This design was run with a modified .lib file in place of the original IHP SG13G2 PDK's. Gate delays, capacitances and power were changed (see the excerpt below), so these are not the results of the original IHP SG13G2. The PDK's .lef, .gds and wire RC files are unchanged.

==> src/rtl/bus_ctl_pkg.sv <==
// Shared op codes, FSM states and command validation for the bus transfer controller.
package bus_ctl_pkg;

    typedef enum logic [1:0] {
        OP_MOV  = 2'b00,
        OP_PAIR = 2'b01,
        OP_CLR  = 2'b10,
        OP_RSVD = 2'b11
    } cmd_op_e;

    typedef enum logic [1:0] {
        ST_IDLE,
        ST_XFER_LO,
        ST_XFER_HI,
        ST_DONE
    } state_e;

    localparam int unsigned SEL_NONE = 0;

    // A PAIR touches code+1 as well, so both ends of the pair must exist.
    function automatic logic cmd_is_legal(input logic [1:0]  op,
                                          input int unsigned src,
                                          input int unsigned dst,
                                          input int unsigned num_regs);
        logic ok;
        ok = 1'b1;
        if (src > num_regs || dst > num_regs) ok = 1'b0;
        if (op == OP_RSVD) ok = 1'b0;
        if (op == OP_PAIR && src != SEL_NONE && src + 1 > num_regs) ok = 1'b0;
        if (op == OP_PAIR && dst != SEL_NONE && dst + 1 > num_regs) ok = 1'b0;
        return ok;
    endfunction

endpackage

==> src/rtl/bus_transfer_controller_if.sv <==
// Command handshake and bus signals of the bus transfer controller.
interface bus_transfer_controller_if #(
    parameter int DATA_W   = 8,
    parameter int NUM_REGS = 4
);
    localparam int SEL_W = $clog2(NUM_REGS + 1);

    logic                         i_cmd_valid;
    logic                         o_cmd_ready;
    logic [1:0]                   i_cmd_op;
    logic [SEL_W-1:0]             i_cmd_src;
    logic [SEL_W-1:0]             i_cmd_dst;
    logic [DATA_W-1:0]            i_bus_in;
    logic [SEL_W-1:0]             i_left_sel;
    logic [SEL_W-1:0]             i_right_sel;
    logic [DATA_W-1:0]            o_b_main;
    logic [DATA_W-1:0]            o_b_left;
    logic [DATA_W-1:0]            o_b_right;
    logic [NUM_REGS*DATA_W-1:0]   o_reg_data;
    logic                         o_done;
    logic                         o_err;

    modport master (
        output i_cmd_valid, i_cmd_op, i_cmd_src, i_cmd_dst, i_bus_in,
               i_left_sel, i_right_sel,
        input  o_cmd_ready, o_b_main, o_b_left, o_b_right, o_reg_data,
               o_done, o_err
    );

    modport slave (
        input  i_cmd_valid, i_cmd_op, i_cmd_src, i_cmd_dst, i_bus_in,
               i_left_sel, i_right_sel,
        output o_cmd_ready, o_b_main, o_b_left, o_b_right, o_reg_data,
               o_done, o_err
    );

endinterface

==> src/rtl/bus_reg_file.sv <==
// General register file: one write port, three combinational read ports, 1-based codes.
module bus_reg_file #(
    parameter int DATA_W   = 8,
    parameter int NUM_REGS = 4,
    parameter int SEL_W    = $clog2(NUM_REGS + 1)
) (
    input  logic                       clk,
    input  logic                       rst_n,
    input  logic                       wr_en,
    input  logic [SEL_W-1:0]           wr_idx,
    input  logic [DATA_W-1:0]          wr_data,
    input  logic [SEL_W-1:0]           rd_a_idx,
    output logic [DATA_W-1:0]          rd_a_data,
    input  logic [SEL_W-1:0]           rd_b_idx,
    output logic [DATA_W-1:0]          rd_b_data,
    input  logic [SEL_W-1:0]           rd_c_idx,
    output logic [DATA_W-1:0]          rd_c_data,
    output logic [NUM_REGS*DATA_W-1:0] reg_flat
);

    logic [DATA_W-1:0] regs_q [NUM_REGS];
    logic [DATA_W-1:0] regs_d [NUM_REGS];

    always_comb begin
        regs_d = regs_q;
        for (int unsigned i = 0; i < NUM_REGS; i++) begin
            if (wr_en && 32'(wr_idx) == i + 1) regs_d[i] = wr_data;
        end
    end

    always_ff @(posedge clk or negedge rst_n) begin
        if (!rst_n) begin
            for (int unsigned i = 0; i < NUM_REGS; i++) regs_q[i] <= '0;
        end else begin
            regs_q <= regs_d;
        end
    end

    // Code 0 and codes beyond NUM_REGS read as zero.
    always_comb begin
        rd_a_data = '0;
        rd_b_data = '0;
        rd_c_data = '0;
        reg_flat  = '0;
        for (int unsigned i = 0; i < NUM_REGS; i++) begin
            if (32'(rd_a_idx) == i + 1) rd_a_data = regs_q[i];
            if (32'(rd_b_idx) == i + 1) rd_b_data = regs_q[i];
            if (32'(rd_c_idx) == i + 1) rd_c_data = regs_q[i];
            reg_flat[i*DATA_W +: DATA_W] = regs_q[i];
        end
    end

endmodule

==> src/rtl/bus_transfer_controller.sv <==
// Command FSM moving bytes between i_bus_in and the register file over the main bus.
module bus_transfer_controller
    import bus_ctl_pkg::*;
#(
    parameter int DATA_W   = 8,
    parameter int NUM_REGS = 4
) (
    input  logic                     clk,
    input  logic                     rst_n,
    bus_transfer_controller_if.slave bus
);

    localparam int SEL_W = $clog2(NUM_REGS + 1);

    state_e           state_q, state_d;
    cmd_op_e          op_q, op_d;
    logic [SEL_W-1:0] src_q, src_d;
    logic [SEL_W-1:0] dst_q, dst_d;
    logic             done_q, done_d;
    logic             err_q, err_d;

    logic [SEL_W-1:0]  beat_src, beat_dst;
    logic [DATA_W-1:0] rd_main_data, main_val, wr_data;
    logic              in_beat, wr_en, accept;

    assign in_beat = (state_q == ST_XFER_LO) || (state_q == ST_XFER_HI);
    assign accept  = bus.i_cmd_valid && bus.o_cmd_ready;

    // HI beat of a PAIR uses code+1, except code 0 which stays on the external bus / discard.
    always_comb begin
        beat_src = src_q;
        beat_dst = dst_q;
        if (state_q == ST_XFER_HI) begin
            if (src_q != SEL_W'(SEL_NONE)) beat_src = src_q + SEL_W'(1);
            if (dst_q != SEL_W'(SEL_NONE)) beat_dst = dst_q + SEL_W'(1);
        end
    end

    assign main_val = (beat_src == SEL_W'(SEL_NONE)) ? bus.i_bus_in : rd_main_data;
    assign wr_data  = (op_q == OP_CLR) ? '0 : main_val;
    assign wr_en    = in_beat && (beat_dst != SEL_W'(SEL_NONE));

    always_comb begin
        state_d = state_q;
        op_d    = op_q;
        src_d   = src_q;
        dst_d   = dst_q;
        done_d  = 1'b0;
        err_d   = 1'b0;
        case (state_q)
            ST_IDLE: begin
                if (accept) begin
                    op_d  = cmd_op_e'(bus.i_cmd_op);
                    src_d = bus.i_cmd_src;
                    dst_d = bus.i_cmd_dst;
                    if (cmd_is_legal(bus.i_cmd_op, 32'(bus.i_cmd_src),
                                     32'(bus.i_cmd_dst), NUM_REGS)) begin
                        state_d = ST_XFER_LO;
                    end else begin
                        state_d = ST_DONE;
                        err_d   = 1'b1;
                    end
                end
            end
            ST_XFER_LO: begin
                if (op_q == OP_PAIR) begin
                    state_d = ST_XFER_HI;
                end else begin
                    state_d = ST_DONE;
                    done_d  = 1'b1;
                end
            end
            ST_XFER_HI: begin
                state_d = ST_DONE;
                done_d  = 1'b1;
            end
            ST_DONE:  state_d = ST_IDLE;
            default:  state_d = ST_IDLE;
        endcase
    end

    always_ff @(posedge clk or negedge rst_n) begin
        if (!rst_n) begin
            state_q <= ST_IDLE;
            op_q    <= OP_MOV;
            src_q   <= '0;
            dst_q   <= '0;
            done_q  <= 1'b0;
            err_q   <= 1'b0;
        end else begin
            state_q <= state_d;
            op_q    <= op_d;
            src_q   <= src_d;
            dst_q   <= dst_d;
            done_q  <= done_d;
            err_q   <= err_d;
        end
    end

    bus_reg_file #(
        .DATA_W   (DATA_W),
        .NUM_REGS (NUM_REGS),
        .SEL_W    (SEL_W)
    ) u_reg_file (
        .clk       (clk),
        .rst_n     (rst_n),
        .wr_en     (wr_en),
        .wr_idx    (beat_dst),
        .wr_data   (wr_data),
        .rd_a_idx  (beat_src),
        .rd_a_data (rd_main_data),
        .rd_b_idx  (bus.i_left_sel),
        .rd_b_data (bus.o_b_left),
        .rd_c_idx  (bus.i_right_sel),
        .rd_c_data (bus.o_b_right),
        .reg_flat  (bus.o_reg_data)
    );

    assign bus.o_cmd_ready = (state_q == ST_IDLE) && rst_n;
    assign bus.o_b_main    = in_beat ? wr_data : bus.i_bus_in;
    assign bus.o_done      = done_q;
    assign bus.o_err       = err_q;

endmodule

==> src/flat_wrapper.sv <==
// flat-port wrapper written by rule: the top's interface ports become plain ports
module bus_transfer_controller_flat import bus_ctl_pkg::*;
#(
    parameter int DATA_W   = 8,
    parameter int NUM_REGS = 4
)
  (clk, rst_n, bus_i_cmd_valid, bus_i_cmd_op, bus_i_cmd_src, bus_i_cmd_dst, bus_i_bus_in, bus_i_left_sel, bus_i_right_sel, bus_o_cmd_ready, bus_o_b_main, bus_o_b_left, bus_o_b_right, bus_o_reg_data, bus_o_done, bus_o_err);
  bus_transfer_controller_if #(.DATA_W(DATA_W), .NUM_REGS(NUM_REGS)) bus_i ();
  input  logic clk;
  input  logic rst_n;
  input wire logic [$bits(bus_i.i_cmd_valid)-1:0] bus_i_cmd_valid;
  input wire logic [$bits(bus_i.i_cmd_op)-1:0] bus_i_cmd_op;
  input wire logic [$bits(bus_i.i_cmd_src)-1:0] bus_i_cmd_src;
  input wire logic [$bits(bus_i.i_cmd_dst)-1:0] bus_i_cmd_dst;
  input wire logic [$bits(bus_i.i_bus_in)-1:0] bus_i_bus_in;
  input wire logic [$bits(bus_i.i_left_sel)-1:0] bus_i_left_sel;
  input wire logic [$bits(bus_i.i_right_sel)-1:0] bus_i_right_sel;
  output wire logic [$bits(bus_i.o_cmd_ready)-1:0] bus_o_cmd_ready;
  output wire logic [$bits(bus_i.o_b_main)-1:0] bus_o_b_main;
  output wire logic [$bits(bus_i.o_b_left)-1:0] bus_o_b_left;
  output wire logic [$bits(bus_i.o_b_right)-1:0] bus_o_b_right;
  output wire logic [$bits(bus_i.o_reg_data)-1:0] bus_o_reg_data;
  output wire logic [$bits(bus_i.o_done)-1:0] bus_o_done;
  output wire logic [$bits(bus_i.o_err)-1:0] bus_o_err;
  assign bus_i.i_cmd_valid = bus_i_cmd_valid;
  assign bus_i.i_cmd_op = bus_i_cmd_op;
  assign bus_i.i_cmd_src = bus_i_cmd_src;
  assign bus_i.i_cmd_dst = bus_i_cmd_dst;
  assign bus_i.i_bus_in = bus_i_bus_in;
  assign bus_i.i_left_sel = bus_i_left_sel;
  assign bus_i.i_right_sel = bus_i_right_sel;
  assign bus_o_cmd_ready = bus_i.o_cmd_ready;
  assign bus_o_b_main = bus_i.o_b_main;
  assign bus_o_b_left = bus_i.o_b_left;
  assign bus_o_b_right = bus_i.o_b_right;
  assign bus_o_reg_data = bus_i.o_reg_data;
  assign bus_o_done = bus_i.o_done;
  assign bus_o_err = bus_i.o_err;
  bus_transfer_controller #(.DATA_W(DATA_W), .NUM_REGS(NUM_REGS)) u_core (.clk(clk), .rst_n(rst_n), .bus(bus_i));
endmodule
==> config.mk <==
export PLATFORM = ihp-sg13g2
export DESIGN_NAME = bus_transfer_controller_flat
export DESIGN_NICKNAME = d
export VERILOG_FILES = /design/src/rtl/bus_ctl_pkg.sv /design/src/rtl/bus_transfer_controller_if.sv /design/src/rtl/bus_reg_file.sv /design/src/rtl/bus_transfer_controller.sv /design/src/flat_wrapper.sv
export SDC_FILE = /design/constraint.sdc
export NUM_CORES = 1
export LEC_CHECK = 0
export ABC_AREA = 1
export BUFFER_PORTS_ARGS = -buffer_cell sg13g2_buf_2
export CAP_MARGIN = 20
export CORE_ASPECT_RATIO = 1.4
export CORE_MARGIN = 30
export CORE_UTILIZATION = 55
export CTS_CLUSTER_DIAMETER = 60
export DETAILED_ROUTE_END_ITERATION = 7
export HOLD_SLACK_MARGIN = 0.05
export LIB_FILES = /design/modified/sg13g2_stdcell_typ_1p20V_25C.lib
export PLACE_DENSITY = 0.89
export SLEW_MARGIN = 40
export SYNTH_ARGS = -nofsm -noshare
export SYNTH_HDL_FRONTEND = slang
export SYNTH_HIERARCHICAL = 1
export SYNTH_SLANG_ARGS = --single-unit
export TNS_END_PERCENT = 1
==> constraint.sdc <==
create_clock -name clk -period 1.3 [get_ports clk]
set_input_delay 0.065 -clock clk [delete_from_list [all_inputs] [get_ports clk]]
set_output_delay 0.065 -clock clk [all_outputs]
set_load 0.005 [all_outputs]
==> ihp-sg13g2_excerpts/config.mk <==
# Excerpt of ihp-sg13g2/config.mk
# A value set with ?= is a default, which the design's own settings replace.
export DONT_USE_CELLS += \
sg13g2_lgcp_1 \
sg13g2_sighold \
sg13g2_slgcp_1 \
sg13g2_dfrbp_2
export CORE_MARGIN ?= 17.5
export PLACE_DENSITY ?= 0.65
export MIN_ROUTING_LAYER    ?= Metal2
export MAX_ROUTING_LAYER    ?= Metal5
==> ihp-sg13g2_excerpts/tech.lef <==
# Excerpt of ihp-sg13g2/lef/sg13g2_tech.lef
LAYER Metal1
  TYPE ROUTING ;
  DIRECTION HORIZONTAL ;
  PITCH 0.42 ;
  WIDTH 0.16 ;
END Metal1
LAYER Metal2
  TYPE ROUTING ;
  DIRECTION VERTICAL ;
  PITCH 0.48 ;
  WIDTH 0.20 ;
END Metal2
LAYER Metal3
  TYPE ROUTING ;
  DIRECTION HORIZONTAL ;
  PITCH 0.42 ;
  WIDTH 0.20 ;
END Metal3
LAYER Metal4
  TYPE ROUTING ;
  DIRECTION VERTICAL ;
  PITCH 0.48 ;
  WIDTH 0.20 ;
END Metal4
LAYER Metal5
  TYPE ROUTING ;
  DIRECTION HORIZONTAL ;
  PITCH 0.42 ;
  WIDTH 0.20 ;
END Metal5
# Excerpt of ihp-sg13g2/lef/sg13g2_stdcell.lef
SITE CoreSite
  CLASS CORE ;
  SIZE 0.48 BY 3.78 ;
END CoreSite
==> ihp-sg13g2_excerpts/setRC.tcl <==
# Excerpt of ihp-sg13g2/setRC.tcl
# kohm/um and pF/um, for estimates until the routed wires are extracted.
set_layer_rc -layer Metal2 -resistance 2.53519E-03 -capacitance 1.69121E-04
set_layer_rc -layer Metal3 -resistance 1.54329E-03 -capacitance 1.82832E-04
set_layer_rc -layer Metal4 -resistance 6.31424E-04 -capacitance 1.66454E-04
set_layer_rc -layer Metal5 -resistance 6.84051E-04 -capacitance 8.57431E-05
set_wire_rc -signal -resistance 2.07259E-03 -capacitance 1.73072E-04
set_wire_rc -clock -resistance 2.48603E-03 -capacitance 1.44812E-04
==> ihp-sg13g2_excerpts/modified/cells.lib <==
/* modified .lib: these are not the original PDK's values */
/* An excerpt, not the whole library; the values are the modified ones that the flow read. It holds,
   for a selection of cell families, the type with the most total area after synthesis (run 1). It
   also covers part of the worst setup path after layout (run 1). Some of that path's arcs have
   their delay table, with only the index points near the path's slews and loads. Further tables are
   examples, with their first few index points only. Other cells, attributes and tables are omitted.
   */
/* /design/modified/sg13g2_stdcell_typ_1p20V_25C.lib (modified) */
library (sg13g2_stdcell_typ_1p20V_25C) {
  delay_model : table_lookup;
  capacitive_load_unit (1,pf);
  leakage_power_unit : "1pW";
  time_unit : "1ns";
  voltage_unit : "1V";
  input_threshold_pct_fall : 50;
  input_threshold_pct_rise : 50;
  nom_voltage : 1.2;
  output_threshold_pct_fall : 50;
  output_threshold_pct_rise : 50;
  slew_lower_threshold_pct_fall : 20;
  slew_lower_threshold_pct_rise : 20;
  slew_upper_threshold_pct_fall : 80;
  slew_upper_threshold_pct_rise : 80;
  power_lut_template (POWER_7x7ds1) {
    variable_1 : input_transition_time;
    variable_2 : total_output_net_capacitance;
  }
  lu_table_template (TIMING_DELAY_7x7ds1) {
    variable_1 : input_net_transition;
    variable_2 : total_output_net_capacitance;
  }
  power_lut_template (passive_POWER_7x1ds1) {
    variable_1 : input_transition_time;
  }
  cell (sg13g2_a21oi_1) {
    area : 9.072;
    cell_leakage_power : 57.2385;
    pin (Y) {
      direction : "output";
      function : "!((A1*A2)+B1)";
      timing () {
        related_pin : "A1";
        timing_sense : negative_unate;
        timing_type : combinational;
        cell_rise (TIMING_DELAY_7x7ds1) {
          index_1 ("0.0186, 0.0966, 0.174");
          index_2 ("0.001, 0.0234, 0.039");
          values ( \
            "0.0318989, 0.121518, 0.18274", \
            "0.0494005, 0.14359, 0.205101", \
            "0.0589809, 0.162147, 0.224441" \
          );
        }
      }
    }
    pin (A1) {
      direction : "input";
      capacitance : 0.00370712;
    }
    pin (A2) {
      direction : "input";
      capacitance : 0.00375087;
    }
    pin (B1) {
      direction : "input";
      capacitance : 0.0035403;
    }
  }
  cell (sg13g2_and3_1) {
    area : 12.7008;
    cell_leakage_power : 158.395;
    pin (X) {
      direction : "output";
      function : "(A*B*C)";
      timing () {
        related_pin : "A";
        timing_sense : positive_unate;
        timing_type : combinational;
        cell_rise (TIMING_DELAY_7x7ds1) {
          index_1 ("0.0186, 0.0966");
          index_2 ("0.001, 0.0234, 0.039");
          values ( \
            "0.0809104, 0.148957, 0.188524", \
            "0.10953, 0.178036, 0.217862" \
          );
        }
      }
    }
    pin (A) {
      direction : "input";
      capacitance : 0.00276393;
    }
    pin (B) {
      direction : "input";
      capacitance : 0.00274071;
    }
    pin (C) {
      direction : "input";
      capacitance : 0.0027495;
    }
  }
  cell (sg13g2_buf_1) {
    area : 7.2576;
    pin (X) {
      direction : "output";
      function : "A";
      timing () {
        related_pin : "A";
        timing_sense : positive_unate;
        timing_type : combinational;
        cell_fall (TIMING_DELAY_7x7ds1) {
          index_1 ("0.0186, 0.0966");
          index_2 ("0.0234, 0.039");
          values ( \
            "0.0755237, 0.0999418", \
            "0.0994952, 0.123959" \
          );
        }
      }
    }
    pin (A) {
      direction : "input";
      capacitance : 0.0028066;
    }
  }
  cell (sg13g2_buf_8) {
    area : 23.5872;
    cell_leakage_power : 422.541;
    pin (X) {
      direction : "output";
      function : "A";
    }
    pin (A) {
      direction : "input";
      capacitance : 0.0106216;
    }
  }
  cell (sg13g2_dfrbpq_1) {
    area : 48.9888;
    cell_leakage_power : 454.359;
    pin (Q) {
      direction : "output";
      function : "IQ";
      timing () {
        related_pin : "CLK";
        timing_sense : non_unate;
        timing_type : rising_edge;
        cell_rise (TIMING_DELAY_7x7ds1) {
          index_1 ("0.0186, 0.0966");
          index_2 ("0.001, 0.0234, 0.039");
          values ( \
            "0.112545, 0.15952, 0.190708", \
            "0.139596, 0.186985, 0.218256" \
          );
        }
      }
    }
    pin (CLK) {
      direction : "input";
      capacitance : 0.00351749;
      internal_power () {
        rise_power (passive_POWER_7x1ds1) {
          index_1 ("0.0186, 0.0966, 0.174");
          values ( \
            "0.0151341, 0.0146049, 0.0146411" \
          );
        }
      }
    }
    pin (D) {
      direction : "input";
      capacitance : 0.00180292;
    }
    pin (RESET_B) {
      direction : "input";
      capacitance : 0.00646006;
    }
    ff (IQ,IQN) {
      clear : "RESET_B'";
      clocked_on : "CLK";
      next_state : "D";
    }
  }
  cell (sg13g2_inv_1) {
    area : 5.4432;
    cell_leakage_power : 32.7617;
    pin (Y) {
      direction : "output";
      function : "!(A)";
      internal_power () {
        related_pin : "A";
        rise_power (POWER_7x7ds1) {
          index_1 ("0.0186, 0.0966, 0.174");
          index_2 ("0.001, 0.0234, 0.039");
          values ( \
            "0.00197388, 0.00253829, 0.00253053", \
            "0.0019733, 0.00222411, 0.00232376", \
            "0.00221182, 0.00215169, 0.0022119" \
          );
        }
      }
    }
    pin (A) {
      direction : "input";
      capacitance : 0.00355564;
    }
  }
  cell (sg13g2_inv_2) {
    area : 7.2576;
    pin (Y) {
      direction : "output";
      function : "!(A)";
      timing () {
        related_pin : "A";
        timing_sense : negative_unate;
        timing_type : combinational;
        cell_fall (TIMING_DELAY_7x7ds1) {
          index_1 ("0.0186, 0.0966, 0.174");
          index_2 ("0.001, 0.0468, 0.078");
          values ( \
            "0.0141883, 0.0587669, 0.0870479", \
            "0.0280588, 0.0961442, 0.127133", \
            "0.035229, 0.123976, 0.160402" \
          );
        }
      }
    }
    pin (A) {
      direction : "input";
      capacitance : 0.00703685;
    }
  }
  cell (sg13g2_mux2_1) {
    area : 18.144;
    cell_leakage_power : 187.218;
    pin (X) {
      direction : "output";
      function : "(!S*A0)+(S*A1)";
      timing () {
        related_pin : "A0";
        timing_sense : positive_unate;
        timing_type : combinational;
        cell_rise (TIMING_DELAY_7x7ds1) {
          index_1 ("0.0186, 0.0966, 0.174");
          index_2 ("0.001, 0.0234");
          values ( \
            "0.0451022, 0.0854183", \
            "0.0653764, 0.105882", \
            "0.0791729, 0.120189" \
          );
        }
      }
    }
    pin (A0) {
      direction : "input";
      capacitance : 0.00236347;
    }
    pin (A1) {
      direction : "input";
      capacitance : 0.00245192;
    }
    pin (S) {
      direction : "input";
      capacitance : 0.00429276;
    }
  }
  cell (sg13g2_nand2_1) {
    area : 7.2576;
    cell_leakage_power : 43.0602;
    pin (Y) {
      direction : "output";
      function : "!(A*B)";
      timing () {
        related_pin : "A";
        timing_sense : negative_unate;
        timing_type : combinational;
        cell_rise (TIMING_DELAY_7x7ds1) {
          index_1 ("0.0186, 0.0966");
          index_2 ("0.001, 0.0234, 0.039");
          values ( \
            "0.0174929, 0.0668824, 0.100174", \
            "0.0336533, 0.099725, 0.134204" \
          );
        }
      }
    }
    pin (A) {
      direction : "input";
      capacitance : 0.00285707;
    }
    pin (B) {
      direction : "input";
      capacitance : 0.00294834;
    }
  }
  cell (sg13g2_nand2_2) {
    area : 10.8864;
    pin (Y) {
      direction : "output";
      function : "!(A*B)";
      timing () {
        related_pin : "A";
        timing_sense : negative_unate;
        timing_type : combinational;
        cell_fall (TIMING_DELAY_7x7ds1) {
          index_1 ("0.0186, 0.0966, 0.174");
          index_2 ("0.001, 0.0468");
          values ( \
            "0.0213744, 0.098935", \
            "0.0374714, 0.130811", \
            "0.0465537, 0.158499" \
          );
        }
      }
    }
    pin (A) {
      direction : "input";
      capacitance : 0.0055357;
    }
    pin (B) {
      direction : "input";
      capacitance : 0.005656;
    }
  }
  cell (sg13g2_nor2_1) {
    area : 7.2576;
    cell_leakage_power : 41.4618;
    pin (Y) {
      direction : "output";
      function : "!(A+B)";
      internal_power () {
        related_pin : "B";
        rise_power (POWER_7x7ds1) {
          index_1 ("0.0186, 0.0966");
          index_2 ("0.001, 0.0234, 0.039");
          values ( \
            "0.0025335, 0.00300736, 0.0030102", \
            "0.00243888, 0.00272008, 0.00276036" \
          );
        }
      }
    }
    pin (A) {
      direction : "input";
      capacitance : 0.0031319;
    }
    pin (B) {
      direction : "input";
      capacitance : 0.00300663;
    }
  }
  cell (sg13g2_nor2b_1) {
    area : 9.072;
    pin (Y) {
      direction : "output";
      function : "!(A+!B_N)";
      timing () {
        related_pin : "A";
        timing_sense : negative_unate;
        timing_type : combinational;
        cell_rise (TIMING_DELAY_7x7ds1) {
          index_1 ("0.0186, 0.0966, 0.174");
          index_2 ("0.001, 0.0234, 0.039");
          values ( \
            "0.0201335, 0.0958102, 0.147206", \
            "0.0332048, 0.115915, 0.167377", \
            "0.0402513, 0.134977, 0.18725" \
          );
        }
      }
    }
    pin (A) {
      direction : "input";
      capacitance : 0.00301118;
    }
    pin (B_N) {
      direction : "input";
      capacitance : 0.00233391;
    }
  }
  cell (sg13g2_o21ai_1) {
    area : 9.072;
    cell_leakage_power : 103.845;
    pin (Y) {
      direction : "output";
      function : "!((A1+A2)*B1)";
      timing () {
        related_pin : "A1";
        timing_sense : negative_unate;
        timing_type : combinational;
        cell_rise (TIMING_DELAY_7x7ds1) {
          index_1 ("0.0186, 0.0966, 0.174");
          index_2 ("0.001, 0.0234, 0.039");
          values ( \
            "0.0461206, 0.154303, 0.228379", \
            "0.0657903, 0.176662, 0.250934", \
            "0.07858, 0.195798, 0.270341" \
          );
        }
      }
    }
    pin (A1) {
      direction : "input";
      capacitance : 0.00384357;
    }
    pin (A2) {
      direction : "input";
      capacitance : 0.00380828;
    }
    pin (B1) {
      direction : "input";
      capacitance : 0.00365898;
    }
  }
  cell (sg13g2_xor2_1) {
    area : 14.5152;
    cell_leakage_power : 177.424;
    pin (X) {
      direction : "output";
      function : "(A^B)";
      timing () {
        related_pin : "A";
        timing_sense : non_unate;
        timing_type : combinational;
        cell_rise (TIMING_DELAY_7x7ds1) {
          index_1 ("0.0186, 0.0966");
          index_2 ("0.001, 0.0234");
          values ( \
            "0.0475682, 0.15444", \
            "0.0707451, 0.181251" \
          );
        }
      }
    }
    pin (A) {
      direction : "input";
      capacitance : 0.00563036;
    }
    pin (B) {
      direction : "input";
      capacitance : 0.0050329;
    }
  }
}
Results with the modified .lib:
### Word level (Yosys, flattened, before mapping)

Cells that the tools add are included.

| storage, ports and cells | value |
|---|---|
| bits in read-only memories | 0 |
| RAM bits | 0 |
| memories | 0 |
| bits in latches | 0 |
| input port bits | 25 |
| bits in registers | 44 |
| logic and storage cells | 97 |

| cells by class | value |
|---|---|
| mux-type cells | 34 |
| bitwise logic cells | 0 |
| equality and inequality tests | 24 |
| div/mod/pow operators | 0 |
| shifts and indexed selects | 0 |
| multipliers | 0 |
| magnitude comparators | 4 |
| reductions and logical operators | 21 |
| add/sub/neg operators | 4 |

Operator list:

| kind | count |
|---|---|
| 2-to-1 mux 8 bit | 15 |
| greater-than comparator 32 x 3 -> 1 bit (second input constant) | 2 |
| equality test 3 x 2 -> 1 bit (second input constant) | 8 |
| nonzero test 3 bit | 5 |
| equality test 3 x 1 -> 1 bit (second input constant) | 4 |
| equality test 3 bit (second input constant) | 4 |
| 2-to-1 mux 3 bit | 4 |
| logical AND 1 bit | 11 |
| 2-to-1 mux 1 bit | 11 |
| adder 3 x 1 -> 4 bit (second input constant) | 2 |
| equality test 2 bit (second input constant) | 4 |
| case mux 2 bit (4 select lines) | 1 |
| adder 3 x 1 -> 3 bit (second input constant) | 2 |
| equality test 2 x 1 -> 1 bit (second input constant) | 3 |
| greater-than comparator 3 bit (second input constant) | 2 |
| 2-to-1 mux 2 bit | 2 |
| zero test 3 bit | 1 |
| zero test 2 bit | 1 |
| logical OR 1 bit | 2 |
| != test 2 x 1 -> 1 bit (second input constant) | 1 |
| case mux 1 bit (2 select lines) | 1 |
| AND reduction 2 bit | 1 |

### Logic depth before layout (Yosys ltp)

Gate-level depths: netlist (run 1).

| logic depth | value |
|---|---|
| word-level depth | 11 |
| depth in mapped cells | 16 |
| depth with buffers taken out | 15 |

### By module

The synthesis (run 1) kept the hierarchy.

By module, submodules not included:

| module | area each (sq um) | times used | cells each |
|---|---|---|---|
| bus_reg_file | 4,303.8 | 1 | 360 |
| bus_transfer_controller | 1,678.3 | 1 | 133 |

### Least setup slack after synthesis (run 1)

OpenSTA, ideal clock, no wires.

| path | value |
|---|---|
| path type | flip-flop to flip-flop |
| start | register u_core.state_q[0] |
| end | register u_core.u_reg_file.regs_q (netlist bit u_core/u_reg_file/reg_flat[13]) |
| path slack | 257 ps |
| arrival | 959 ps |
| required time | 1,216 ps |
| path buffers | 1 |
| library setup time | 84 ps |
| stages on the path, launching flop included | 12 |
| cells stage by stage | dfrbpq_1 -> inv_4 -> nand2_2 -> nor3_1 -> xor2_1 -> nor3_1 -> nor2_1 -> nand2_2 -> nor2_2 -> buf_8 -> nor2_2 -> a21oi_2 |

RTL lines:

| what | line | source |
|---|---|---|
| start, declared | bus_transfer_controller.sv:15 | `state_e state_q, state_d;` |
| start signal, assigned | bus_transfer_controller.sv:91 | `state_q <= state_d;` |
| equality test 2 bit | bus_transfer_controller.sv:33 | `if (state_q == ST_XFER_HI) begin` |
| 2-to-1 mux 3 bit | bus_transfer_controller.sv:33 |  |
| named net u_core.beat_dst[2] | bus_transfer_controller.sv:22 | `logic [SEL_W-1:0] beat_src, beat_dst;` |
| nonzero test 3 bit | bus_transfer_controller.sv:41 | `assign wr_en = in_beat && (beat_dst != SEL_W'(SEL_NONE));` |
| logical AND 1 bit | bus_transfer_controller.sv:41 |  |
| named net u_core.wr_en | bus_transfer_controller.sv:24 | `logic in_beat, wr_en, accept;` |
| logical AND 1 bit | bus_reg_file.sv:27 | `if (wr_en && 32'(wr_idx) == i + 1) regs_d[i] = wr_data;` |
| end signal, assigned | bus_reg_file.sv:35 | `regs_q <= regs_d;` |
| end, declared | bus_reg_file.sv:21 | `logic [DATA_W-1:0] regs_q [NUM_REGS];` |

The timed path passes the listed nets, and every way through them passes these cells.
A chain may end at the register's enable or synchronous reset.

### Worst setup path after layout (run 1)

| path | value |
|---|---|
| start | register u_core.state_q[1] |
| end | output bus_o_b_main[3] |

| between the ends | value |
|---|---|
| longest elaborated chain between the ends | 10 |

RTL lines:

| what | line | source |
|---|---|---|
| equality test 2 bit (*) | bus_transfer_controller.sv:33 |  |
| 2-to-1 mux 3 bit (*) | bus_transfer_controller.sv:33 |  |
| named net u_core.beat_src[2] | bus_transfer_controller.sv:22 |  |
| equality test 3 x 1 -> 1 bit | bus_reg_file.sv:46 | `if (32'(rd_a_idx) == i + 1) rd_a_data = regs_q[i];` |
| 2-to-1 mux 8 bit (3 in series) | bus_reg_file.sv:46 |  |
| 2-to-1 mux 8 bit (*) | bus_reg_file.sv:46 |  |
| named net u_core.rd_main_data[3] | bus_transfer_controller.sv:23 | `logic [DATA_W-1:0] rd_main_data, main_val, wr_data;` |
| 2-to-1 mux 8 bit (*) | bus_transfer_controller.sv:39 | `assign main_val = (beat_src == SEL_W'(SEL_NONE)) ? bus.i_bus_in : rd_main_data;` |
| 2-to-1 mux 8 bit (*) | bus_transfer_controller.sv:40 | `assign wr_data = (op_q == OP_CLR) ? '0 : main_val;` |
| named net u_core.wr_data[3] | bus_transfer_controller.sv:23 |  |
| 2-to-1 mux 8 bit (*) | bus_transfer_controller.sv:120 | `assign bus.o_b_main = in_beat ? wr_data : bus.i_bus_in;` |
| end, declared | flat_wrapper.sv:19 | `output wire logic [$bits(bus_i.o_b_main)-1:0] bus_o_b_main;` |

The timed path passes the listed nets; every way through them passes the cells marked *.

### Cells and area after synthesis (run 1), for the excerpt's cell types

Cells by type:

| cell | count | total area (sq um) |
|---|---|---|
| dfrbpq_1 | 44 | 2,155.5 |
| nor2_1 | 147 | 1,066.9 |
| inv_1 | 55 | 299.4 |
| nand2_1 | 32 | 232.2 |
| nor2b_1 | 25 | 226.8 |
| a21oi_1 | 21 | 190.5 |
| nand2_2 | 14 | 152.4 |
| buf_8 | 6 | 141.5 |
| inv_2 | 4 | 29.0 |
| o21ai_1 | 3 | 27.2 |
| mux2_1 | 1 | 18.1 |
| xor2_1 | 1 | 14.5 |
| and3_1 | 1 | 12.7 |
| buf_1 | 1 | 7.3 |
| types not in the excerpt (13) | 138 | 1,407.9 |
| all cells | 493 | 5,982.0 |

### Cell delays on the worst setup path of the routed design (run 1)

Extracted parasitics: loads include the wires, and delays are computed at the effective capacitance, not at the whole load.

| launch | value |
|---|---|
| path type | flip-flop to output port |
| clock arrival at the launching flip-flop | 0.1627 ns |

Arcs:

| cell | pins | edge in and out | input wire delay (ns) | input slew (ns) | fanout | load capacitance (pF) | cell delay (ns) |
|---|---|---|---|---|---|---|---|
| dfrbpq_1 | CLK -> Q | rise -> rise | 0.0000 | 0.0350 | 2 | 0.0166 | 0.1509 |
| inv_2 | A -> Y | rise -> fall | 0.0001 | 0.0542 | 3 | 0.0139 | 0.0361 |
| nor2_2 | B -> Y | fall -> rise | 0.0001 | 0.0266 | 4 | 0.0202 | 0.0528 |
| nand3_1 | A -> Y | rise -> fall | 0.0003 | 0.0569 | 1 | 0.0034 | 0.0554 |
| nand2_1 | A -> Y | fall -> rise | 0.0000 | 0.0450 | 1 | 0.0076 | 0.0392 |
| nand2_2 | A -> Y | rise -> fall | 0.0001 | 0.0349 | 5 | 0.0299 | 0.0754 |
| inv_1 | A -> Y | fall -> rise | 0.0008 | 0.0767 | 1 | 0.0061 | 0.0439 |
| nand2_2 | A -> Y | rise -> fall | 0.0000 | 0.0349 | 2 | 0.0076 | 0.0364 |
| buf_1 | A -> X | fall -> fall | 0.0000 | 0.0288 | 8 | 0.0352 | 0.0969 |
| nor3_1 | C -> Y | fall -> rise | 0.0003 | 0.0800 | 1 | 0.0079 | 0.0784 |
| nor2_1 | B -> Y | rise -> fall | 0.0001 | 0.0789 | 1 | 0.0070 | 0.0327 |
| nand2_1 | A -> Y | fall -> rise | 0.0001 | 0.0222 | 1 | 0.0047 | 0.0264 |
| nor2_1 | A -> Y | rise -> fall | 0.0000 | 0.0243 | 1 | 0.0069 | 0.0233 |
| nor3_2 | C -> Y | fall -> rise | 0.0001 | 0.0235 | 4 | 0.0274 | 0.0952 |
| nor2b_1 | A -> Y | rise -> fall | 0.0003 | 0.1136 | 1 | 0.0041 | 0.0325 |
| nor2b_1 | A -> Y | fall -> rise | 0.0000 | 0.0212 | 1 | 0.0054 | 0.0356 |
| buf_2 | A -> X | rise -> rise | 0.0000 | 0.0351 | 1 | 0.0154 | 0.0602 |

| end of the path | value |
|---|---|
| arrival | 1.1366 ns |
| required time | 1.2350 ns |
| path slack | 0.0984 ns |

Results with the modified .lib:
==> flow_summary_export.csv, run 1 <==
group,metric,value,unit
run_status,status,"finished clean",
worst_setup_path,worstPathCellList,"inv_2, nor2_2, nand3_1, nand2_1, nand2_2, inv_1, nand2_2, buf_1, nor3_1, nor2_1, nand2_1, nor2_1, nor3_2, nor2b_1, nor2b_1, buf_2",
yosys,synth_cells,493,
worst_setup_path,crit_slowest_cell,"dfrbpq_1",
yosys,yosysWarnings,5,
sta,setup_slack,0.0984,ns
worst_setup_path,slowest_delay,0.15,ns
placed_design,dpl-instance-area,0.00676,sq mm
finish,nets,641,
yosys,synthTopCellsByArea,"dfrbpq_1 36%, nor2_1 18%, nor3_1 13%",
sta,period_share,92.4,%
drt,wl_per_cell,26.3,um
drt,metal2_length,8450,um
global_routing,grt_max_degree,9,
worst_setup_path,cp-start-kind,"flip-flop",
floorplan,die-height,183,um
placed_design,place_hpwl,13600,um
worst_hold_path,holdCritPathClass,"in2async",
cts,insertion_delay,0.16,ns
drt,first_pass_iters,4,
sta,timing.final.crit_period,1.20,ns
sta,finalSetupViolCount,0,
yosys,ys_seq_area_share,36.0,%
worst_setup_path,path_buf_inv,4,
placed_design,portBuffers,83,
cts,h-tree-depth,3,
power_and_ir_drop,ir_worst_vdd,15.2,mV
yosys,yosysMostFrequentCell,"nor2_1",
worst_setup_path,r2r_end,"u_core/u_reg_file/reg_flat[1]$_DFFE_PN0P_",
yosys,avgSynthCellArea,12.1,sq um
cts,cts_tree,"done",
yosys,synth_top_area_share,36.0,%
floorplan,row_count,32,
yosys,yosysUniqueCellTypes,27,
global_routing,grt_pass1_wl,23900,um
floorplan,dieArea,0.0272,sq mm
drt,drt-total-wl,16300,um
sta,drv_slew,0,
finish,fin_area,0.00703,sq mm
global_routing,grt_antenna_before_repair,0,
yosys,yosys-top-cells-count,"147 x nor2_1, 85 x nor3_1, 55 x inv_1, 44 x dfrbpq_1, 32 x nand2_1",
finish,diodes,0,
finish,nFillCells,556,
cts,clock_sinks,44,
floorplan,core_area,0.0106,sq mm
yosys,syn_nets,518,
drt,vias_per_cell,6.19,
finish,area_growth,17.5,%
drt,dr_wl_metal3,6200,um
yosys,synthFlopType,"dfrbpq_1",
sta,drv_fanout,0,
yosys,yosysTopAreaCell,"dfrbpq_1",
cts,clk_path_buf_depth,2,
sta,fin_setup_tns,0,ns
global_routing,grt_overflow_total,0,
floorplan,die_x,148,um
cts,cts_root_buf,"buf_4",
finish,multiInputGateArea,0.00322,sq mm
finish,seq_area,0.00216,sq mm
power_and_ir_drop,p_per_area,1440,mW/mm^2
global_routing,grt_pass1_vias,3442,
cts,path_clk_slew,0.04,ns
worst_setup_path,reg2reg_slack,0.23,ns
yosys,syn_area,0.00598,sq mm
cts,cts_buffers,9,
drt,vias,3824,
sta,fin_skew,0.00515,ns
sta,hold_viol_final,0,
yosys,synth_seq_cells,44,
run,max_cap_viol_count,0,
worst_setup_path,r2r-start,"u_core/state_q[0]$_DFFE_PN0P_",
sta,fmax,0.832,GHz
power_and_ir_drop,p_leak,143,nW
worst_setup_path,reg2reg_depth,11,
worst_setup_path,required,1.24,ns
drt,drt-initial-drc-count,324,
drt,route.detailed.drc,0,
drt,wl_metal4,1620,um
floorplan,num_tap_cells,0,
sta,worst_pin_slew,0.206,ns
placed_design,dp_slack,0.263,ns
global_routing,grt_util_all_layers,7.97,%
worst_setup_path,path_max_fanout,8,
worst_setup_path,path_delay_family,"simple AND/OR/NAND/NOR gates",
drt,ant_nets,0,
worst_setup_path,crit_path_end_kind,"primary output",
floorplan,start_util,56.3,%
finish,drive_above_1_share,22.0,%
worst_setup_path,worstPathArrival,1.14,ns
floorplan,num_io_pins,84,
placed_design,place_congestion,0.581,
sta,max_slew_margin,91.8,%
worst_setup_path,crit_type,"reg2out",
power_and_ir_drop,finalPower,10.2,mW
sta,rsz0062_at_grt,"no",
## area by class of cell
class,count,area share [%]
clock inverters,4,0.310
repair buffers,127,16.2
multi-input cells,372,45.7
flip-flops and latches,44,30.7
inverters,62,5.27
clock buffers,9,1.86
## metrics by stage
step / util, % / hold slack, ns / instances
after CTS: 66.1 / 0.0583 / 618
after detailed placement: 63.6 / 0.188 / 598
final: 66.2 / 0.0683 / 618
after global routing: 66.2 / 0.0566 / 618
after global placement: 63.6 / 0.188 / 598
after floorplan: - / 0.135 / 493
## worst max path at each step
stage / cells past startpoint / from / end
CTS: 15 / u_core/state_q[0]$_DFFE_PN0P_ / bus_o_b_main[3]
global placement: 15 / u_core/state_q[0]$_DFFE_PN0P_ / u_core/u_reg_file/reg_flat[28]$_DFFE_PN0P_
detailed placement: 14 / u_core/state_q[0]$_DFFE_PN0P_ / u_core/u_reg_file/reg_flat[11]$_DFFE_PN0P_
global route: 16 / u_core/state_q[1]$_DFFE_PN0P_ / bus_o_b_main[3]
floorplan: 11 / u_core/state_q[0]$_DFFE_PN0P_ / u_core/u_reg_file/reg_flat[13]$_DFFE_PN0P_
finish: 16 / u_core/state_q[1]$_DFFE_PN0P_ / bus_o_b_main[3]
## layer usage
layer / vias to the layer above / part of all wire [%] / global-route usage (%)
Metal1: 1852 / - / -
Metal2: 1735 / 52 / 21.9
Metal3: 237 / 38 / 10.4
Metal4: 0 / 9.9 / 0.943
Metal5: - / 0 / 0
## logic make-up (layout without fill, tap and decap cells)
group / Yosys count / count (layout) / share of synthesized area [%]
simple gates: 342 / 342 / 48.7
xor+xnor: 1 / 1 / 0.243
mux: 1 / 1 / 0.303
flops: 44 / 44 / 36.0
buf+inv: 77 / 202 / 10.2
compound gates: 28 / 28 / 4.52
## placed cells by master, fill, tap and decap left out
cell,synthesis,layout
nor4_1,8,8
buf_4,4,9
nor2b_1,25,25
nand2_2,14,14
a21o_1,1,1
o21ai_1,3,3
nor2_1,147,147
xor2_1,1,1
a21oi_2,2,2
nor3_2,10,10
a21oi_1,21,21
nor3_1,85,85
nor2_2,10,10
buf_1,1,37
inv_8,1,1
a22oi_1,1,1
nand3_1,2,2
mux2_1,1,1
dlygate4sd3_1,0,7
inv_4,2,2
and3_1,1,1
nand2_1,32,32
nand2b_1,8,8
inv_1,55,58
buf_2,4,83
inv_2,4,5
dfrbpq_1,44,44
## flip-flops by register name, indices dropped and copies added (netlist names)
signal and flops:
u_core/u_reg_file/reg_flat 32, u_core/dst_q 3, u_core/src_q 3, u_core/op_q 2, u_core/state_q 2, u_core/bus.o_done 1, u_core/bus.o_err 1
## where the power goes
group	internal [mW]	switching [mW]
Sequential	3.80	0.377
Combinational	2.34	2.81
Clock	0.484	0.348
Total	6.62	3.53
## what timing repair did
| item | 4_1_cts | 5_1_grt |
|---|---|---|
| endpoints found under the setup margin | 0 | 1 |
| hold buffers | 7 | 0 |
| setup buffers | 0 | 0 |
| endpoints found under the hold margin | 7 | 0 |
| gates resized for setup | 0 | 1 |
Note: power is estimated with default switching activity, not from simulation.
==> run 2: changes to the inputs <==
--- a/config.mk
+++ b/config.mk
@@ -13,6 +13,7 @@
 export CORE_UTILIZATION = 55
 export CTS_CLUSTER_DIAMETER = 60
 export DETAILED_ROUTE_END_ITERATION = 7
+export GPL_TIMING_DRIVEN = 0
 export HOLD_SLACK_MARGIN = 0.05
 export LIB_FILES = /design/modified/sg13g2_stdcell_typ_1p20V_25C.lib
 export PLACE_DENSITY = 0.89
Results with the modified .lib:
==> run 2 against run 1 <==
Effect of this change:
- clock power rose by 2%
- non-clock buffer count up 21
- cell count up 3.4%
- global-route usage grew 0.29 points
- power is 7.7% higher
- first-iteration DRC count increased by 6.8%
- cell area is 4.8% higher
- register-to-register slack got worse by 0.14 ns
- worst setup slack lost 0.052 ns
- routed wire length rose by 2.5%
- sequential share of layout area is 1.4 points lower
- worst hold slack gained 0.047 ns
- critical endpoint is now bus_o_b_main[4]
- largest cell class unchanged
- highest routed layer is now Metal5
==> flow_summary_export.csv, run 2 (synthesis results as in run 1) <==
group,metric,value,unit
sta,drv_fanout,0,
cts,insertion_delay,0.16,ns
worst_setup_path,r2r_end,"u_core/u_reg_file/reg_flat[13]$_DFFE_PN0P_",
sta,drv_slew,0,
finish,drive_above_1_share,24.3,%
sta,hold_viol_final,0,
worst_hold_path,min_path_cells,3,
drt,wl_metal4,1650,um
finish,finalCoreUtilization,69.3,%
cts,h-tree-depth,3,
worst_setup_path,crit_slowest_cell,"dfrbpq_2",
worst_setup_path,cp-start-kind,"flip-flop",
worst_setup_path,required,1.24,ns
finish,area_growth,23.1,%
cts,path_clk_slew,0.03,ns
drt,dr_wl_metal3,6440,um
global_routing,grt_pass1_vias,3579,
floorplan,die-height,183,um
drt,vias_per_cell,6.19,
sta,fin_skew,0.00355,ns
sta,max_slew_margin,92.4,%
finish,diodes,0,
power_and_ir_drop,p_per_area,1480,mW/mm^2
global_routing,grt_pass1_wl,24900,um
sta,timing.final.crit_period,1.25,ns
cts,cts_buffers,9,
worst_setup_path,worstPathArrival,1.19,ns
global_routing,grt_antenna_before_repair,0,
drt,route.detailed.drc,0,
floorplan,row_count,32,
drt,metal2_length,8570,um
finish,final_common_cell,"nor2_1",
placed_design,place_congestion,0.582,
sta,fmax,0.798,GHz
sta,rsz0062_at_grt,"yes",
cts,cts_tree,"done",
worst_hold_path,holdCritPathClass,"in2reg",
sta,finalSetupViolCount,0,
worst_hold_path,holdPathEnd,"u_core/bus.o_err$_DFF_PN0_",
cts,clock_sinks,44,
floorplan,num_tap_cells,0,
worst_setup_path,path_max_fanout,8,
finish,nets,662,
drt,ant_nets,0,
global_routing,grt_overflow_total,0,
floorplan,num_io_pins,84,
finish,largest_register_ffs,32,
power_and_ir_drop,ir_worst_vdd,15.2,mV
worst_setup_path,reg2reg_depth,13,
worst_setup_path,reg2reg_slack,0.09,ns
global_routing,grt_max_degree,9,
floorplan,core_area,0.0106,sq mm
worst_setup_path,crit_type,"reg2out",
drt,drt-total-wl,16700,um
power_and_ir_drop,p_leak,137,nW
placed_design,place_hpwl,13600,um
sta,fin_setup_tns,0,ns
drt,vias,3954,
placed_design,portBuffers,79,
drt,drt-initial-drc-count,346,
finish,final_cell_mix,"147 x nor2_1, 85 x buf_2, 83 x nor3_1",
drt,wl_per_cell,26.1,um
run,max_cap_viol_count,0,
cts,cts_root_buf,"buf_4",
worst_setup_path,slowest_delay,0.15,ns
run_status,status,"finished clean",
worst_setup_path,crit_path_end_kind,"primary output",
floorplan,dieArea,0.0272,sq mm
worst_setup_path,r2r-start,"u_core/state_q[0]$_DFFE_PN0P_",
worst_setup_path,worstPathCellList,"inv_4, nand2_2, nor3_2, nor2_2, inv_1, buf_8, buf_4, nand2_2, buf_2, buf_4, nor3_1, nor2_1, nand2_1, nor2_1, nor3_2, nor2b_1, nor2b_1, buf_2",
floorplan,die_x,148,um
worst_hold_path,min_from,"bus_i_cmd_valid",
sta,worst_pin_slew,0.192,ns
floorplan,start_util,56.3,%
drt,first_pass_iters,5,
global_routing,grt_util_all_layers,8.26,%
cts,clk_path_buf_depth,2,
sta,period_share,96.4,%
[run 2: how the worst max path moves through the flow]
stage,startpoint,endpoint,slack (ns),cells after the start
finish,u_core/state_q[0]$_DFFE_PN0P_,bus_o_b_main[4],0.05,18
global route,u_core/state_q[0]$_DFFE_PN0P_,bus_o_b_main[5],-0.03,18
CTS,u_core/state_q[0]$_DFFE_PN0P_,bus_o_b_main[6],-0.05,18
detailed placement,u_core/state_q[0]$_DFFE_PN0P_,u_core/u_reg_file/reg_flat[10]$_DFFE_PN0P_,-0.10,12
global placement,u_core/state_q[0]$_DFFE_PN0P_,u_core/u_reg_file/reg_flat[13]$_DFFE_PN0P_,0.14,11
floorplan,u_core/state_q[0]$_DFFE_PN0P_,u_core/u_reg_file/reg_flat[13]$_DFFE_PN0P_,0.26,11
[run 2: layout make-up]
class / count / area (sq um)
sequential: 44 / 2160
timing repair buffer: 133 / 1210
fill: 525 / 3260
multi-input combinational: 372 / 3230
inverter: 62 / 370
clock inverter: 4 / 21.8
clock buffer: 9 / 131
buffer: 15 / 243
[run 2: worst max-delay path: cells and delay by family, from the launching register on]
family / cells / cell delay (ns)
simple gates: 11 / 0.50
buf+inv: 7 / 0.37
flops: 1 / 0.15
[run 2: per-stage QoR]
step                      power (mW)  cell area (sq um)  hold slack, ns  setup WS, ns  std cells
after floorplan                 7.29               5980           0.135         0.257        493
after global placement          9.22               6700           0.187         0.145        572
after detailed placement        9.61               6930           0.189        -0.102        604
after CTS                       10.5               7220          0.0530       -0.0470        627
after global routing            11.5               7370           0.106       -0.0320        639
final                           10.9               7370           0.115        0.0464        639
[run 2: routing by layer]
metal	share of wire, %	vias up	GRT usage, %
Metal4	9.9	4	0.413
Metal5	0.14	-	0
Metal1	-	1900	-
Metal2	51	1820	23.1
Metal3	39	230	10.9
[run 2: repair_timing]
| action | in CTS | in global routing |
|---|---|---|
| pin swaps | 3 | 7 |
| resized for setup | 2 | 12 |
| setup endpoints to repair | 17 | 22 |
| hold buffers | 7 | 1 |
| setup buffers | 3 | 12 |
| endpoints found under the hold margin | 7 | 1 |
[run 2: report_power, final]
part           internal [mW]  switching [mW]
clock                  0.484           0.362
combinational           2.97            2.96
sequential              3.80           0.350
total                   7.26            3.67
==> run 3: changes to the inputs <==
--- a/config.mk
+++ b/config.mk
@@ -17,6 +17,7 @@
 export HOLD_SLACK_MARGIN = 0.05
 export LIB_FILES = /design/modified/sg13g2_stdcell_typ_1p20V_25C.lib
 export PLACE_DENSITY = 0.89
+export SETUP_SLACK_MARGIN = 0.5
 export SLEW_MARGIN = 40
 export SYNTH_ARGS = -nofsm -noshare
 export SYNTH_HDL_FRONTEND = slang
Results with the modified .lib:
==> run 3 against run 2 <==
Effect of this change:
- critical path depth up 2
- clock power up 7.6%
- first-iteration DRC count grew 2.9%
- sequential cell count unchanged
- cell count grew 5.2%
- sequential share of layout area is 2.0 points lower
- count of clock-buffer cells in the layout grew 3
==> flow_summary_export.csv, run 3 (synthesis results as in run 1) <==
group,metric,value,unit
finish,finalCoreUtilization,74.6,%
power_and_ir_drop,power_frac_clock,7.2,%
worst_hold_path,min_from,"bus_i_cmd_op[0]",
power_and_ir_drop,seq_power_share,33.1,%
drt,vias,4344,
drt,ant_nets,0,
worst_setup_path,path_max_fanout,6,
sta,fin_setup_tns,0,ns
finish,nFillCells,455,
finish,seq_area,0.00216,sq mm
finish,final_common_cell,"nor2_1",
cts,cts_root_buf,"buf_4",
finish,diodes,0,
finish,largest_register_ffs,32,
global_routing,grt_antenna_before_repair,0,
run,max_cap_viol_count,0,
power_and_ir_drop,p_int,8.28,mW
run_status,status,"finished clean",
worst_setup_path,required,1.38,ns
cts,h-tree-depth,3,
worst_setup_path,path_delay_family,"buffers and inverters",
power_and_ir_drop,p_switching,4.39,mW
sta,fmax,0.820,GHz
worst_setup_path,r2r_end,"u_core/u_reg_file/reg_flat[21]$_DFFE_PN0P_",
sta,hold_viol_final,0,
worst_hold_path,min_path_cells,3,
placed_design,dpl-instance-area,0.00693,sq mm
cts,cts_tree,"done",
worst_setup_path,crit_slowest_cell,"dfrbpq_2",
floorplan,start_util,56.3,%
global_routing,grt_pass1_wl,27700,um
worst_setup_path,worstPathArrival,1.30,ns
worst_setup_path,cp-start-kind,"flip-flop",
finish,fin_area,0.00793,sq mm
sta,drv_fanout,0,
global_routing,grt_pass1_vias,3895,
finish,nets,692,
drt,drt-total-wl,19700,um
drt,first_pass_iters,5,
worst_setup_path,cp.depth,20,
worst_hold_path,holdCritPathClass,"in2reg",
global_routing,grt_util_all_layers,9.25,%
drt,vias_per_cell,6.46,
placed_design,place_congestion,0.564,
cts,insertion_delay,0.17,ns
power_and_ir_drop,p_per_area,1600,mW/mm^2
placed_design,portBuffers,79,
sta,fin_hold_ws,0.0859,ns
floorplan,num_tap_cells,0,
sta,fin_skew,0.00397,ns
sta,setup_slack,0.0805,ns
sta,finalSetupViolCount,0,
worst_setup_path,worstPathCellList,"inv_4, nand2_2, nor3_2, nor2_2, inv_2, buf_8, buf_8, inv_8, buf_8, nand2_2, buf_2, nor3_2, nor2_2, nand2_2, nor2_2, nor3_2, buf_1, buf_1, inv_1, a21oi_1",
power_and_ir_drop,finalPower,12.7,mW
cts,clk_path_buf_depth,2,
worst_hold_path,holdPathEnd,"u_core/op_q[0]$_DFFE_PN0P_",
floorplan,core_area,0.0106,sq mm
power_and_ir_drop,switching_share,34.7,%
sta,timing.final.crit_period,1.22,ns
drt,wl_per_cell,29.2,um
worst_setup_path,crit_path_end_kind,"flip-flop",
power_and_ir_drop,p_leak,130,nW
drt,route.detailed.drc,0,
global_routing,grt_overflow_total,0,
sta,max_slew_margin,92.1,%
power_and_ir_drop,power_frac_comb,59.7,%
cts,path_clk_slew,0.04,ns
cts,cts_buffers,9,
finish,multiInputGateArea,0.00341,sq mm
drt,drt-initial-drc-count,356,
worst_setup_path,reg2reg_slack,0.08,ns
worst_setup_path,slowest_delay,0.16,ns
placed_design,dp_cells,603,
finish,area_growth,32.5,%
floorplan,row_count,32,
floorplan,dieArea,0.0272,sq mm
floorplan,die_x,148,um
floorplan,die-height,183,um
placed_design,dp_slack,-0.0671,ns
sta,period_share,93.8,%
worst_setup_path,r2r-start,"u_core/state_q[0]$_DFFE_PN0P_",
sta,worst_pin_slew,0.198,ns
power_and_ir_drop,ir_worst_vdd,18.4,mV
placed_design,place_hpwl,14100,um
cts,clock_sinks,44,
global_routing,grt_max_degree,9,
finish,final_cell_mix,"130 x nor2_1, 92 x buf_2, 72 x nor3_1",
sta,rsz0062_at_grt,"yes",
finish,stdcell_count,672,
floorplan,num_io_pins,84,
sta,drv_slew,0,
worst_setup_path,reg2reg_depth,20,
worst_setup_path,path_buf_inv,10,
worst_setup_path,crit_type,"reg2reg",
finish,drive_above_1_share,31.0,%
[run 3: how the worst max path moves through the flow]
| stage | startpoint | to |
|---|---|---|
| 3_5_place_dp | u_core/state_q[0]$_DFFE_PN0P_ | u_core/u_reg_file/reg_flat[11]$_DFFE_PN0P_ |
| 3_3_place_gp | u_core/state_q[0]$_DFFE_PN0P_ | u_core/u_reg_file/reg_flat[13]$_DFFE_PN0P_ |
| 2_1_floorplan | u_core/state_q[0]$_DFFE_PN0P_ | u_core/u_reg_file/reg_flat[13]$_DFFE_PN0P_ |
| 6_report | u_core/state_q[0]$_DFFE_PN0P_ | u_core/u_reg_file/reg_flat[21]$_DFFE_PN0P_ |
| 4_1_cts | u_core/state_q[0]$_DFFE_PN0P_ | bus_o_b_main[5] |
| 5_1_grt | u_core/state_q[0]$_DFFE_PN0P_ | u_core/dst_q[1]$_DFFE_PN0P_ |
[run 3: power groups by stage]
| stage | clock, mW | combinational, mW | sequential [mW] |
|---|---|---|---|
| final | 0.911 | 7.56 | 4.19 |
| after global routing | 0.964 | 7.99 | 4.25 |
| after CTS | 0.912 | 6.88 | 4.16 |
| after detailed placement | 0 | 5.51 | 4.18 |
| after global placement | 0 | 5.09 | 4.16 |
| after floorplan | 0 | 3.20 | 4.10 |
[run 3: routing by layer]
layer / vias up / wire length, um / GRT usage, %
Metal2: 2033 / 9700 / 25.2
Metal3: 346 / 7350 / 12.1
Metal1: 1963 / - / -
Metal4: 2 / 2590 / 1.26
Metal5: - / 14 / 0
[run 3: worst register-to-register path, delay by kind of cell (launching register included)]
family,cells,stage delay [ns]
AOI/OAI and AO/OA,1,0.06
buffers and inverters,10,0.51
DFF,1,0.16
and+or+nand+nor,9,0.40
[run 3: area by class of cell]
| cell class | count | area share (%) |
|---|---|---|
| multi-input combinational | 372 | 43.1 |
| clock buffer | 12 | 1.92 |
| timing repair buffer | 163 | 19.3 |
| buffer | 15 | 3.18 |
| clock inverter | 4 | 0.275 |
| inverter | 62 | 4.97 |
| sequential | 44 | 27.2 |
[run 3: timing repair]
item	4_1_cts	5_1_grt
hold endpoints to repair	7	0
gates resized for setup	48	25
pin swaps	29	18
endpoints found under the setup margin	46	47
hold buffers	7	0
setup buffers	34	12
